`src/rtl/fetch_queue_stage.sv`:
```
// Fetch stage: PC register, next-PC select and a prefetch FIFO of {PC+4, instruction}
// pairs, handed to decode through a valid/ready handshake.
//
// occupancy | meaning
// EMPTY     | count == 0, bubble (zeros) presented to decode
// PARTIAL   | 0 < count < FIFO_DEPTH, fetch and drain freely
// FULL      | count == FIFO_DEPTH, fetch only when decode takes the head
module fetch_queue_stage #(
    parameter int               WIDTH      = 32,
    parameter int               FIFO_DEPTH = 4,
    parameter logic [WIDTH-1:0] RESET_PC   = '0,
    parameter int               CNT_W      = $clog2(FIFO_DEPTH + 1)
) (
    input  logic             CLK,
    input  logic             RST,
    input  logic [1:0]       PCSrcD,
    input  logic [WIDTH-1:0] PCBranchD,
    input  logic [WIDTH-1:0] PCJump,
    output logic [WIDTH-1:0] ImemAddr,
    input  logic [WIDTH-1:0] ImemData,
    input  logic             ReadyD,
    output logic             ValidF,
    output logic [WIDTH-1:0] InstrF,
    output logic [WIDTH-1:0] PCPlus4F,
    output logic [CNT_W-1:0] CountF
);

    localparam int PTR_W = $clog2(FIFO_DEPTH);

    logic [WIDTH-1:0] pc;
    logic [WIDTH-1:0] pc_plus4;
    logic [WIDTH-1:0] pc_next;
    logic [WIDTH-1:0] fifo_instr [FIFO_DEPTH];
    logic [WIDTH-1:0] fifo_pc4   [FIFO_DEPTH];
    logic [PTR_W-1:0] rd_ptr;
    logic [PTR_W-1:0] wr_ptr;
    logic [CNT_W-1:0] count;
    logic [CNT_W-1:0] count_next;
    logic             redirect;
    logic             deq;
    logic             full;
    logic             enq;

    assign pc_plus4 = pc + WIDTH'(4);
    assign redirect = (PCSrcD == 2'b01) || (PCSrcD == 2'b10);
    assign ValidF   = (count != '0);
    assign deq      = ValidF && ReadyD;
    assign full     = (count == CNT_W'(FIFO_DEPTH));
    assign enq      = !redirect && (!full || deq);

    assign ImemAddr = pc;
    assign CountF   = count;
    // Empty queue presents a bubble (all-zero NOP) rather than stale storage.
    assign InstrF   = ValidF ? fifo_instr[rd_ptr] : '0;
    assign PCPlus4F = ValidF ? fifo_pc4[rd_ptr]   : '0;

    always_comb begin
        pc_next = pc;
        if (PCSrcD == 2'b01) begin
            pc_next = PCBranchD;
        end else if (PCSrcD == 2'b10) begin
            pc_next = PCJump;
        end else if (enq) begin
            pc_next = pc_plus4;
        end
    end

    always_comb begin
        count_next = count;
        if (redirect) begin
            count_next = '0;
        end else if (enq && !deq) begin
            count_next = count + CNT_W'(1);
        end else if (deq && !enq) begin
            count_next = count - CNT_W'(1);
        end
    end

    always_ff @(posedge CLK or negedge RST) begin
        if (!RST) begin
            pc     <= RESET_PC;
            count  <= '0;
            rd_ptr <= '0;
            wr_ptr <= '0;
        end else begin
            pc    <= pc_next;
            count <= count_next;
            if (redirect) begin
                rd_ptr <= '0;
                wr_ptr <= '0;
            end else begin
                if (enq) begin
                    wr_ptr <= wr_ptr + PTR_W'(1);
                end
                if (deq) begin
                    rd_ptr <= rd_ptr + PTR_W'(1);
                end
            end
        end
    end

    // Payload storage needs no reset: it is only observable while count != 0.
    always_ff @(posedge CLK) begin
        if (enq) begin
            fifo_instr[wr_ptr] <= ImemData;
            fifo_pc4[wr_ptr]   <= pc_plus4;
        end
    end

endmodule

```
`config.mk`:
```
export PLATFORM = asap7
export DESIGN_NAME = fetch_queue_stage
export DESIGN_NICKNAME = d
export VERILOG_FILES = /design/src/rtl/fetch_queue_stage.sv
export SDC_FILE = /design/constraint.sdc
export NUM_CORES = 1
export LEC_CHECK = 0
export ABC_AREA = 1
export BUFFER_PORTS_ARGS = -buffer_cell BUFx2_ASAP7_75t_R
export CORE_MARGIN = 1
export CORE_UTILIZATION = 40
export CORNER = TC
export DETAILED_ROUTE_END_ITERATION = 7
export PLACE_DENSITY = 0.65
export SLEW_MARGIN = 20
export SYNTH_ARGS = -nofsm -noshare
export SYNTH_HDL_FRONTEND = slang
export SYNTH_SLANG_ARGS = --single-unit
```
`constraint.sdc`:
```
# times in ps, capacitances in fF
create_clock -name CLK -period 344 [get_ports CLK]
set_input_delay 68.8 -clock CLK [delete_from_list [all_inputs] [get_ports CLK]]
set_output_delay 68.8 -clock CLK [all_outputs]
set_load 5 [all_outputs]
```
`asap7_excerpts/config.mk`:
```
# Excerpt of asap7/config.mk
# The design's config.mk overrides what is set with ?=.
export DONT_USE_CELLS          = *x1p*_ASAP7* *xp*_ASAP7*
export DONT_USE_CELLS          += SDF* ICG*
export IO_PLACER_H             ?= M4
export IO_PLACER_V             ?= M5
export PLACE_DENSITY ?= 0.60
export MIN_ROUTING_LAYER       ?= M2
export MIN_CLK_ROUTING_LAYER   ?= M4
export MAX_ROUTING_LAYER       ?= M7
```
`asap7_excerpts/tech.lef`:
```
# Excerpt of asap7/lef/asap7_tech_1x_201209.lef
LAYER M2
  TYPE ROUTING ;
  DIRECTION HORIZONTAL ;
  WIDTH 0.018 ;
  PITCH 0.045 0.036 ;
END M2
LAYER M3
  TYPE ROUTING ;
  DIRECTION VERTICAL ;
  PITCH 0.036 ;
  WIDTH 0.018 ;
END M3
LAYER M4
  TYPE ROUTING ;
  DIRECTION HORIZONTAL ;
  PITCH 0.048 ;
  WIDTH 0.024 ;
END M4
LAYER M5
  TYPE ROUTING ;
  DIRECTION VERTICAL ;
  PITCH 0.048 ;
  WIDTH 0.024 ;
END M5
LAYER M6
  TYPE ROUTING ;
  DIRECTION HORIZONTAL ;
  PITCH 0.064 ;
  WIDTH 0.032 ;
END M6
LAYER M7
  TYPE ROUTING ;
  DIRECTION VERTICAL ;
  PITCH 0.064 ;
  WIDTH 0.032 ;
  TYPE ROUTING ;
  DIRECTION VERTICAL ;
END M7
# Excerpt of asap7/lef/asap7sc7p5t_28_R_1x_220121a.lef
SITE asap7sc7p5t
  CLASS CORE ;
  SIZE 0.054 BY 0.270 ;
END asap7sc7p5t
```
`asap7_excerpts/setRC.tcl`:
```
# Excerpt of asap7/setRC.tcl
# Resistance in kohm and capacitance in fF, per um of wire. Final timing uses extracted values instead.
set_layer_rc -layer M2 -resistance 4.62311E-02 -capacitance 1.84542E-01
set_layer_rc -layer M3 -resistance 3.63251E-02 -capacitance 1.53955E-01
set_layer_rc -layer M4 -resistance 2.03083E-02 -capacitance 1.89434E-01
set_layer_rc -layer M5 -resistance 1.93005E-02 -capacitance 1.71593E-01
set_layer_rc -layer M6 -resistance 1.18619E-02 -capacitance 1.76146E-01
set_layer_rc -layer M7 -resistance 1.25311E-02 -capacitance 1.47030E-01
set_wire_rc -signal -resistance 3.23151E-02 -capacitance 1.73323E-01
set_wire_rc -clock -resistance 5.13971E-02 -capacitance 1.44549E-01
```
`asap7_excerpts/cells.lib`:
```
/* An excerpt, not the whole library; the values are those that the flow read. It holds, for a
   selection of cell families, the type with the most instances after synthesis (run 1). It also
   covers part of the worst setup path after layout (run 1). Some of that path's arcs have their
   delay table, with only the index points near the path's slews and loads. Where several tables fit
   an arc's edges, the slowest sets its delay; tables that set no delay on this path are left out.
   All files have the units and conditions of the first. Everything else is left out. */
/* asap7/lib/NLDM/asap7sc7p5t_AO_RVT_TT_nldm_211120.lib.gz */
library (asap7sc7p5t_AO_RVT_TT_nldm_211120) {
  delay_model : table_lookup;
  capacitive_load_unit (1,ff);
  leakage_power_unit : "1pW";
  time_unit : "1ps";
  voltage_unit : "1V";
  nom_temperature : 25;
  nom_voltage : 0.7;
  operating_conditions (PVT_0P7V_25C) {
    process : 1;
    temperature : 25;
    voltage : 0.7;
  }
  lu_table_template (delay_template_7x7_x1) {
    variable_1 : input_net_transition;
    variable_2 : total_output_net_capacitance;
  }
  cell (AO21x1_ASAP7_75t_R) {
    area : 0.08748;
    leakage_power () {
      value : 121.333;
    }
    pin (Y) {
      direction : output;
      function : "(A1 * A2) + (B)";
      timing () {
        related_pin : "A1";
        timing_sense : positive_unate;
        timing_type : combinational;
        cell_fall (delay_template_7x7_x1) {
          index_1 ("10, 20");
          index_2 ("0.72, 1.44");
          values ( \
            "21.1685, 24.2102", \
            "24.4273, 27.4572" \
          );
        }
      }
      timing () {
        related_pin : "B";
        timing_sense : positive_unate;
        timing_type : combinational;
        when : "(!A1 * A2)";
        cell_fall (delay_template_7x7_x1) {
          index_1 ("5, 10, 20");
          index_2 ("0.72, 1.44");
          values ( \
            "20.81, 23.8612", \
            "22.0584, 25.1099", \
            "24.6174, 27.6486" \
          );
        }
      }
    }
    pin (A1) {
      direction : input;
      capacitance : 0.556025;
    }
    pin (A2) {
      direction : input;
      capacitance : 0.57002;
    }
    pin (B) {
      direction : input;
      capacitance : 0.570737;
    }
  }
  cell (AOI21x1_ASAP7_75t_R) {
    area : 0.11664;
    pin (Y) {
      direction : output;
      function : "(!A1 * !B) + (!A2 * !B)";
      timing () {
        related_pin : "A2";
        timing_sense : negative_unate;
        timing_type : combinational;
        cell_rise (delay_template_7x7_x1) {
          index_1 ("10, 20");
          index_2 ("1.44, 2.88");
          values ( \
            "14.4887, 20.0967", \
            "17.1697, 22.8172" \
          );
        }
      }
    }
    pin (A1) {
      direction : input;
      capacitance : 1.11252;
    }
    pin (A2) {
      direction : input;
      capacitance : 0.963289;
    }
    pin (B) {
      direction : input;
      capacitance : 1.13437;
    }
  }
}
/* asap7/lib/NLDM/asap7sc7p5t_INVBUF_RVT_TT_nldm_220122.lib.gz */
library (asap7sc7p5t_INVBUF_RVT_TT_nldm_211120) {
  lu_table_template (delay_template_7x7_x1) {
    variable_1 : input_net_transition;
    variable_2 : total_output_net_capacitance;
  }
  cell (BUFx12f_ASAP7_75t_R) {
    area : 0.26244;
    pin (Y) {
      direction : output;
      function : "A";
      timing () {
        related_pin : "A";
        timing_sense : positive_unate;
        timing_type : combinational;
        cell_fall (delay_template_7x7_x1) {
          index_1 ("20, 40, 80");
          index_2 ("5.76, 11.52");
          values ( \
            "21.6225, 23.9807", \
            "27.5888, 30.0249", \
            "35.7581, 38.3931" \
          );
        }
      }
    }
    pin (A) {
      direction : input;
      capacitance : 2.34288;
    }
  }
  cell (BUFx2_ASAP7_75t_R) {
    area : 0.0729;
    leakage_power () {
      value : 136.426;
    }
    pin (Y) {
      direction : output;
      function : "A";
    }
    pin (A) {
      direction : input;
      capacitance : 0.534279;
    }
  }
  cell (INVx8_ASAP7_75t_R) {
    area : 0.1458;
    pin (Y) {
      direction : output;
      function : "!A";
      timing () {
        related_pin : "A";
        timing_sense : negative_unate;
        timing_type : combinational;
        cell_fall (delay_template_7x7_x1) {
          index_1 ("20, 40, 80");
          index_2 ("11.52, 23.04, 46.08");
          values ( \
            "13.3265, 18.5526, 28.0653", \
            "17.6664, 24.704, 35.2353", \
            "23.3935, 33.096, 47.3367" \
          );
        }
      }
    }
    pin (A) {
      direction : input;
      capacitance : 4.61057;
    }
  }
}
/* asap7/lib/NLDM/asap7sc7p5t_SEQ_RVT_TT_nldm_220123.lib */
library (asap7sc7p5t_SEQ_RVT_TT_nldm_220123) {
  lu_table_template (delay_template_7x7) {
    variable_1 : input_net_transition;
    variable_2 : total_output_net_capacitance;
  }
  cell (DFFASRHQNx1_ASAP7_75t_R) {
    area : 0.37908;
    pin (QN) {
      direction : output;
      function : "IQN";
      timing () {
        related_pin : "CLK";
        timing_sense : non_unate;
        timing_type : rising_edge;
        cell_rise (delay_template_7x7) {
          index_1 ("10, 20");
          index_2 ("0.72, 1.44");
          values ( \
            "53.0107, 58.1956", \
            "56.3661, 61.5683" \
          );
        }
      }
    }
    pin (CLK) {
      direction : input;
      capacitance : 0.462899;
    }
    pin (D) {
      direction : input;
      capacitance : 0.561679;
    }
    pin (RESETN) {
      direction : input;
      capacitance : 0.73979;
    }
    pin (SETN) {
      direction : input;
      capacitance : 1.07945;
    }
    ff (IQN,IQNN) {
      clear : "!SETN";
      clocked_on : "CLK";
      next_state : "!D";
      preset : "!RESETN";
    }
  }
  cell (DFFHQNx1_ASAP7_75t_R) {
    area : 0.2916;
    leakage_power () {
      value : 229.737;
    }
    pin (QN) {
      direction : output;
      function : "IQN";
    }
    pin (CLK) {
      direction : input;
      capacitance : 0.474736;
    }
    pin (D) {
      direction : input;
      capacitance : 0.558822;
    }
    ff (IQN,IQNN) {
      clocked_on : "CLK";
      next_state : "!D";
    }
  }
}
/* asap7/lib/NLDM/asap7sc7p5t_SIMPLE_RVT_TT_nldm_211120.lib.gz */
library (asap7sc7p5t_SIMPLE_RVT_TT_nldm_211120) {
  cell (NOR2x1_ASAP7_75t_R) {
    area : 0.08748;
    leakage_power () {
      value : 82.0628;
    }
    pin (Y) {
      direction : output;
      function : "(!A * !B)";
    }
    pin (A) {
      direction : input;
      capacitance : 1.00136;
    }
    pin (B) {
      direction : input;
      capacitance : 1.01718;
    }
  }
}
```
; Cells and area after synthesis (run 1), for the excerpt's cell types
[synth_cell_usage]
columns = lib_cell, n, total_area_um2
row1 = AO21x1, 521, 45.577
row2 = DFFHQNx1, 256, 74.650
row3 = NOR2x1, 235, 20.558
row4 = BUFx2, 98, 7.144
row5 = AOI21x1, 80, 9.331
row6 = DFFASRHQNx1, 39, 14.784
row7 = types not in the excerpt (24), 359, 38.564
row8 = all cells, 1588, 210.608

; Cell delays on the worst setup path of the routed design (run 1)
; Extracted parasitics: loads include the wires, and delays are computed at the effective capacitance, not at the whole load.
[layout_path_start]
path_type = register to output
launch_clock_arrival_ps = 86.5
[layout_path_arcs]
columns = lib_cell, pins, edge_in_out, wire_delay_in_ps, in_slew_ps, fanout, load_cap_fF, arc_delay_ps, out_arrival_ps
row1 = DFFASRHQNx1, CLK to QN, rise to rise, 0.0, 15.9, 1, 1.23, 58.7, 145.2
row2 = BUFx6f, A to Y, rise to rise, 0.1, 24.0, 7, 17.44, 30.4, 175.7
row3 = INVx8, A to Y, rise to fall, 1.2, 32.3, 7, 17.96, 17.5, 194.4
row4 = BUFx12f, A to Y, fall to fall, 2.0, 27.6, 9, 8.55, 24.2, 220.5
row5 = AO21x1, A1 to Y, fall to fall, 1.6, 12.9, 1, 0.69, 22.0, 244.1
row6 = AO21x1, B to Y, fall to fall, 0.1, 10.0, 1, 1.18, 23.9, 268.1
row7 = AOI21x1, A2 to Y, fall to rise, 0.1, 13.1, 1, 2.15, 17.9, 286.1
row8 = BUFx3, A to Y, rise to rise, 0.5, 31.2, 1, 5.39, 29.1, 315.7
[layout_capture]
t_arrival_ps = 316.4
required_time_ps = 275.2
slack_ps = -41.2

==> impl.org, run 1 <==
** Cells and area
- The net count of the finished layout is approximately 1.9k.
- After filler insertion, the fill cell instance count of the layout stands at between 2k and 3k.
- Compared with the post-synthesis result, the final layout area differs by 14.8%.
- After the flow finishes, the layout carries non-filler instances totaling 1980.
- Leaving out fill and tap cells, the most frequent cells in the layout are AO21x1, DFFHQNx1, NOR2x1.
- Most common cell after layout, fill and taps aside :: AO21x1
- Cells fill between 40% and 50% of the core in the end.
- Antenna cells :: 0
- Of the cells placed in the final design, the portion with a size suffix greater than 1 is between 20% and 30%.

** STA
- Clock skew on the completed layout was measured at 8.54 ps.
- Count of endpoints failing hold in the final timing report :: 0
- Worst path setup slack after routing :: -41.2 ps
- Headroom to the max-slew limit came out at 40.0%.
- For the pin with the worst max-slew slack, the measured transition is 192 ps.
- Setup violation total in the final timing report :: 64
- Setup repair after global routing could not meet its margin everywhere.
- Final worst path period share :: 112%
- Peak clock frequency supported by timing :: approximately 2.6 GHz
- Setup TNS after final layout :: -2284 ps
- The tightest hold path in the finished design has a slack of 3.33 ps.
- The number of pins exceeding their max-slew limit in the final report was 0.
- Final worst path period need :: 385 ps

** Routing
- After detailed routing, the number of vias per cell comes to between 7 and 8.
- After detailed routing, the M3 layer carries approximately 2500 um of wire.
- DRC marker count from the first detailed-route iteration :: ~290
- After detailed routing, the total wire length is roughly 5200 um.
- In this run the remaining antenna-violating nets after routing total 0.
- After detailed routing, the average wire length per cell comes to 2.65 um.
- The routed design uses approximately 560 um of M4 wire.
- Router iterations before antenna repair :: 4
- In the final routing, the length of wire on M2 measures approximately 2100 um.
- For this block, the via count after detailed routing is roughly 15k.
- Remaining DRCs :: 0

** Clocking
- CTS built an H-tree with a depth of 1.
- Clk root buf :: BUFx8
- Clock-pin slew was measured on the worst setup and hold paths at between 15 and 20 ps.
- Insertion delay to the later sink of the worst-skew pair :: 88 ps
- CTS tree :: done
- Counting the buffers created by CTS gives 18.
- Number of clock sinks :: ~300
- Deepest clock path buffer count :: 3

** Yosys
- Top post-synthesis cells by area :: DFFHQNx1, AO21x1, NOR2x1
- The mapped netlist covers ~210 um2.
- Of the post-synthesis cell area, the dominant cell type holds between 30% and 40%.
- After synthesis, the mean cell area works out to between 0.1 and 0.15 um2.
- Counting flops and latches in the post-synthesis netlist gives just under 300.
- Of all flip-flops after synthesis, the portion carrying an async set or reset was about an eighth.
- Post-synth top area cell :: DFFHQNx1
- Synthesis instantiated 30 different standard cells from the library.
- For this run, the number of Yosys warnings is 1.
- Portion of the post-synthesis area used by sequential elements :: a little over two fifths
- Counting every instance in the synthesized netlist gives approximately 1.6k.
- Commonest register cell after synthesis :: DFFHQNx1

** Run status
- Status :: finished, violations left
- The final reports fail on setup timing.

** Worst setup path
- Category of the worst setup path launch point :: flip-flop
- Element type at the critical path end :: primary output
- Reg-to-reg setup timing slack :: 8 ps
- Crit path max fanout :: 9
- Worst Path Arrival :: approximately 320 ps
- Source of the worst register-to-register timing path :: CountF[0]
- The setup path with the least slack is of type flip-flop to primary output.
- Reg-to-reg critical path endpoint :: fifo_instr[2][17]
- STA puts the critical path data required time at 275 ps.
- Worst-case reg-to-reg path depth :: 9

** Global route
- Global-route wire length before repair :: slightly below 8000 um
- Entering global routing, the biggest net connects 42 pins.
- Aggregate global-route resource usage :: 9.97%
- Global route overflow :: 0
- Vias in the first global route :: around 14k

** Flow run
- The tool flagged a number of max-cap violations equal to 0.

** Floorplanning
- In this run the count of I/O pins placed on the die edge is ~200.
- In this run the horizontal extent of the chip is roughly 25 um.
- In this run the vertical extent of the chip is approximately 25 um.
- The total area inside the core boundary comes to around 520 um2.
- The initialized floorplan defines 84 standard-cell rows.
- Initial core utilization :: a little over 40%
- Floorplan die area :: roughly 620 um2

** Pwr
- Power per cell area :: ~23000 mW/mm2
- Summed over all cells, the static leakage comes to ~200 nW.
- Worst vdd rail ir drop :: between 5 and 6 mV

** Placement
- Last weighted congestion value of the routability-driven placer :: between 0.5 and 0.6
- At the placement stage, the worst setup path has a slack of between 10 and 15 ps.
- Counting tap cells, the placed design contains a total of ~1.9k instances.
- HPWL Detailed :: around 3300 um
- Port Buffers :: 200

** Worst hold path
- Beginning of the worst hold path :: PCBranchD[22]
- Number of cells traversed by the worst hold path :: 3
- The path with the worst hold slack has its endpoint at ImemAddr[22].
- Hold Path Class :: input port to flip-flop
synth_stat cells, drive strengths merged, types with 2 or more instances:
library cell and n:
AO21 521, DFFHQN 256, NOR2 241, BUF 128, OAI21 88, AOI21 80
INV 58, NAND2 50, DFFASRHQN 39, AOI221 21, AND2 20, XOR2 19
AOI22 12, NAND3 12, OA21 7, OR3 7, AND3 6, AND4 6
AO22 6, OR2 4, OA22 3, AO221 2
timing repair:
action                     4_1_cts  5_1_grt
setup endpoints to repair       65      109
hold buffers                     0        4
resized for setup              126        7
hold endpoints to repair         0        5
setup buffers                    9        4
gates cloned                    12        2
pin swaps                       26        7
sequential cells by signal (all words and copies together) (netlist names):
signal,cells
fifo_instr,128
CountF,3
wr_ptr,2
ImemAddr,32
rd_ptr,2
fifo_pc4,128
stage by stage:
| step | total power [W] | area, um2 |
|---|---|---|
| floorplan | 0.00420 | 212 |
| global placement | 0.00461 | 228 |
| detailed placement | 0.00463 | 228 |
| CTS | 0.00553 | 241 |
| global route | 0.00571 | 242 |
| finish | 0.00553 | 242 |
cell families after synthesis:
family / share of synthesized area [%]
AO/OA/AOI/OAI: 34.9
XOR/XNOR: 1.45
buffers and inverters: 6.00
flip-flops: 42.5
other: 0.0208
AND/OR/NAND/NOR: 15.1
per-layer routing:
metal	GRT usage [%]	share of wire (%)	vias to the layer above
M4	2.73	11	100
M7	0	0	-
M5	1.43	2.0	2
M6	0	0.038	0
M2	24.6	40	8522
M1	-	-	5818
M3	19.7	47	946
cell type report:
class	count	area [um2]	area share, %
timing repair inverter	1	0.117	0.0482
inverter	58	2.83	1.17
tie	39	1.71	0.705
tap	168	4.90	2.03
multi-input combinational	1106	109	44.9
clock buffer	28	6.79	2.81
timing repair buffer	281	27.1	11.2
sequential	295	89.4	37.0
clock inverter	4	0.335	0.139
where the power goes:
part	switching [W]	leakage (nW)	internal (W)
logic	0.00136	121	0.00118
registers	0.000336	65.6	0.00188
clock network	0.000360	10.8	0.000412
worst max-delay path by stage:
stage	start	end	depth (start not counted)	slack, ps
finish	rd_ptr[0]	PCPlus4F[16]	7	-41
global route	rd_ptr[0]	InstrF[13]	7	-53
CTS	rd_ptr[0]	PCPlus4F[31]	7	-40
detailed placement	PCSrcD[0]	fifo_pc4[0][25]	9	11
global placement	PCSrcD[0]	fifo_pc4[0][25]	9	14
floorplan	CountF[2]	InstrF[10]	5	30
worst max-delay path, stage by stage (launching register included):
cell	delay [ps]
DFFASRHQNx1	59
BUFx6f	30
INVx8	18
BUFx12f	24
AO21x1	22
AO21x1	24
AOI21x1	18
BUFx3	29
Power figures use the tool's default switching activity.
==> inputs of run 2 (changes only) <==
--- a/config.mk
+++ b/config.mk
@@ -6,12 +6,12 @@
 export NUM_CORES = 1
 export LEC_CHECK = 0
 export ABC_AREA = 1
-export BUFFER_PORTS_ARGS = -buffer_cell BUFx2_ASAP7_75t_R
 export CORE_MARGIN = 1
 export CORE_UTILIZATION = 40
 export CORNER = TC
 export DETAILED_ROUTE_END_ITERATION = 7
-export PLACE_DENSITY = 0.65
+export DONT_BUFFER_PORTS = 1
+export PLACE_DENSITY = 0.62
 export SLEW_MARGIN = 20
 export SYNTH_ARGS = -nofsm -noshare
 export SYNTH_HDL_FRONTEND = slang
==> run 2 against run 1 <==
Against the previous run:
- the flow still finishes with violations (setup timing)
- via count fell by 2.2%
- first-iteration DRC count rose by 8.1%
- sequential power is essentially flat
- register-to-register slack got worse by 9 ps
- critical endpoint is now PCPlus4F[1]
- largest cell class unchanged
==> impl.org, run 2 (same netlist as run 1, synthesis figures left out) <==
** Run status
- Status :: finished, violations left
- Violations in the final reports :: setup timing

** Worst setup path
- STA classifies the critical path endpoint as a primary output.
- In this run the critical register-to-register path is launched from CountF[0].
- Together, buffers and inverters on the worst path number 3.
- Largest delay share family, worst path :: compound AO/OA/AOI/OAI gates
- Tracing the worst setup path back leads to its startpoint at rd_ptr[0].
- Worst-path cell chain :: BUFx6f > BUFx12f > BUFx24 > AO21x1 > AO21x1 > AOI21x1
- Crit path largest cell delay :: between 60 and 70 ps
- The slowest stage of the critical path belongs to the cell DFFASRHQNx1.
- Startpoint-to-endpoint class of the critical path :: flip-flop to primary output
- Crit path max fanout :: 13
- Cell occurring most often along the worst timing path :: AO21x1
- At the worst endpoint, the required time is 275 ps.
- The worst setup path is launched from a flip-flop.
- Worst Path Arrival :: roughly 310 ps

** Global route
- Highest-utilization routing layer at the global route stage :: M2
- The number of global-route vias before repair was ~14k.
- Entering global routing, the biggest net connects 40 pins.
- GR Util M3 :: about 20%
- Global-route wire length before repair :: just under 8000 um
- Aggregate global-route resource usage :: 10.1%
- For this run, global-route usage on M4 was measured as under 10%.
- Global route overflow :: 0
- GR M2 Demand/Resource :: about a quarter

** Routing
- DRC marker count from the first detailed-route iteration :: 308
- The final layout contains routed wiring with a total length of approximately 5400 um.
- Final antenna-violating net count :: 0
- After detailed routing, the average wire length per cell comes to between 2 and 3 um.
- In the routed design, unresolved DRC markers number 0.
- Summing over every cut layer, the via total after detailed routing is 15.0k.
- For this run, the detailed router's first-pass iteration total came to 4.
- Vias per std cell :: 7.87

** Pwr
- Post-route total power :: between 0.005 and 0.006 W
- Leakage power :: between 150 and 200 nW
- Worst vdd rail ir drop :: about 5.1 mV
- Power spread over the standard cell area amounts to about 23000 mW/mm2.

** Placement
- Once detailed placement completed, the half-perimeter wirelength came to between 3000 and 4000 um.
- Port buffering added 0 buffers.
- Placed instance area :: approximately 220 um2
- Last weighted congestion value of the routability-driven placer :: 0.559

** Cells and area
- Antenna cells :: 0
- Leading cell types in the layout, fill and taps excluded :: AO21x1, DFFHQNx1, NOR2x1
- Fill cell count :: between 2k and 2.5k
- The finished cells cover roughly 240 um2.
- After the last flow step, the layout net total stands at about 1.8k.
- Final core area utilization :: between 40% and 50%
- Proportion of layout cells with a drive suffix above 1 :: a little under a fifth
- The library cell used most frequently in the layout, excluding fill and tap cells, is AO21x1.
- The area growth from synthesis to layout is 14.5%.

** Clocking
- The number of clock buffers added by TritonCTS is 18.
- Clk root buf :: BUFx8
- For this design, the sink count on the clock tree is ~300.
- For the worst-skew pair, the clock arrives at the later sink with an insertion delay of between 80 and 90 ps.
- After clock tree synthesis, the clock-pin slew on the worst setup and hold paths is 17 ps.
- Deepest clock path buffer count :: 3
- TritonCTS built the clock tree.
- CTS built an H-tree with a depth of 1.

** Floorplanning
- Die boundary width :: 24.9 um
- The total area inside the core boundary comes to between 500 and 600 um2.
- Number of placement rows :: 84
- Once the floorplan was initialized, standard cells occupied between 40% and 50% of the core.
- Floorplan die area :: between 600 and 700 um2
- Vert. Die Dim :: 24.9 um
- Pin placement for this block handled approximately 200 I/O pins.

** STA
- Final worst hold slack :: around 5.8 ps
- Setup violations remaining at the end of the flow were counted as 66.
- RSZ-0062 raised after global routing :: yes
- Tightest Pin Transition :: 188 ps
- Setup TNS after final layout :: -2103 ps
- Worst path setup slack after routing :: -38.9 ps
- Final worst path period share :: 111%
- The routed design could run at a clock period as short as 383 ps.
- In this run the tightest slew margin relative to its limit is between 40% and 50%.
- The number of pins exceeding their max-slew limit in the final report is 0.
- The count of endpoints failing hold in the final timing report came to 0.
- Peak clock frequency supported by timing :: approximately 2.6 GHz
- The clock arrives with around 10 ps of skew.

** Worst hold path
- The worst hold path belongs to the class input port to flip-flop.
- The worst hold path begins at PCJump[2].

** Flow run
- Number of max-cap violations :: 0
-- run 2: worst paths after layout --
| kind | to | cells after the start | slack (ps) |
|---|---|---|---|
| min | ImemAddr[2] | 2 | 6 |
| max | PCPlus4F[1] | 6 | -39 |
| max in group asynchronous | rd_ptr[1] | 1 | 285 |
| max reg2reg | fifo_instr[1][12] | 10 | -2 |
| min in group asynchronous | ImemAddr[23] | 1 | 11 |
| min reg2reg | fifo_pc4[1][20] | 1 | 51 |
-- run 2: area by class of cell --
class / count / area, um2 / share of cell area [%]
clock buffers: 29 / 8.00 / 3.32
flip-flops and latches: 295 / 89.4 / 37.1
clock inverters: 3 / 0.744 / 0.308
well taps: 168 / 4.90 / 2.03
multi-input cells: 1107 / 109 / 45.2
repair inverters: 1 / 0.0583 / 0.0242
repair buffers: 212 / 24.4 / 10.1
tie cells: 39 / 1.71 / 0.708
inverters: 58 / 2.77 / 1.15
-- run 2: routing by layer --
layer / routed length, um / vias up / part of all wire, %
M7: 0 / - / 0
M6: 0 / 0 / 0
M5: 130 / 0 / 2.4
M4: 584 / 108 / 11
M3: 2530 / 929 / 47
M2: 2140 / 8322 / 40
M1: - / 5683 / -
-- run 2: stage by stage --
step | setup WS, ps | std cells
2_1_floorplan | 30.0 | 1626
3_3_place_gp | 26.7 | 1733
3_5_place_dp | 23.3 | 1733
4_1_cts | -42.0 | 1893
5_1_grt | -54.6 | 1912
6_report | -38.9 | 1912
-- run 2: what timing repair did --
| item | CTS | global route |
|---|---|---|
| endpoints found under the hold margin | 194 | 7 |
| endpoints found under the setup margin | 65 | 99 |
| cloned | 14 | 3 |
| resized for setup | 44 | 48 |
| pin swaps | 65 | 43 |
| setup buffers | 10 | 11 |
| hold buffers | 106 | 5 |
-- run 2: power breakdown --
part	total, W	internal (W)	leakage (nW)	switching (W)
logic	0.00246	0.00111	121	0.00134
clock network	0.000869	0.000498	12.9	0.000371
registers	0.00221	0.00188	65.6	0.000333
total	0.00554	0.00349	200	0.00205
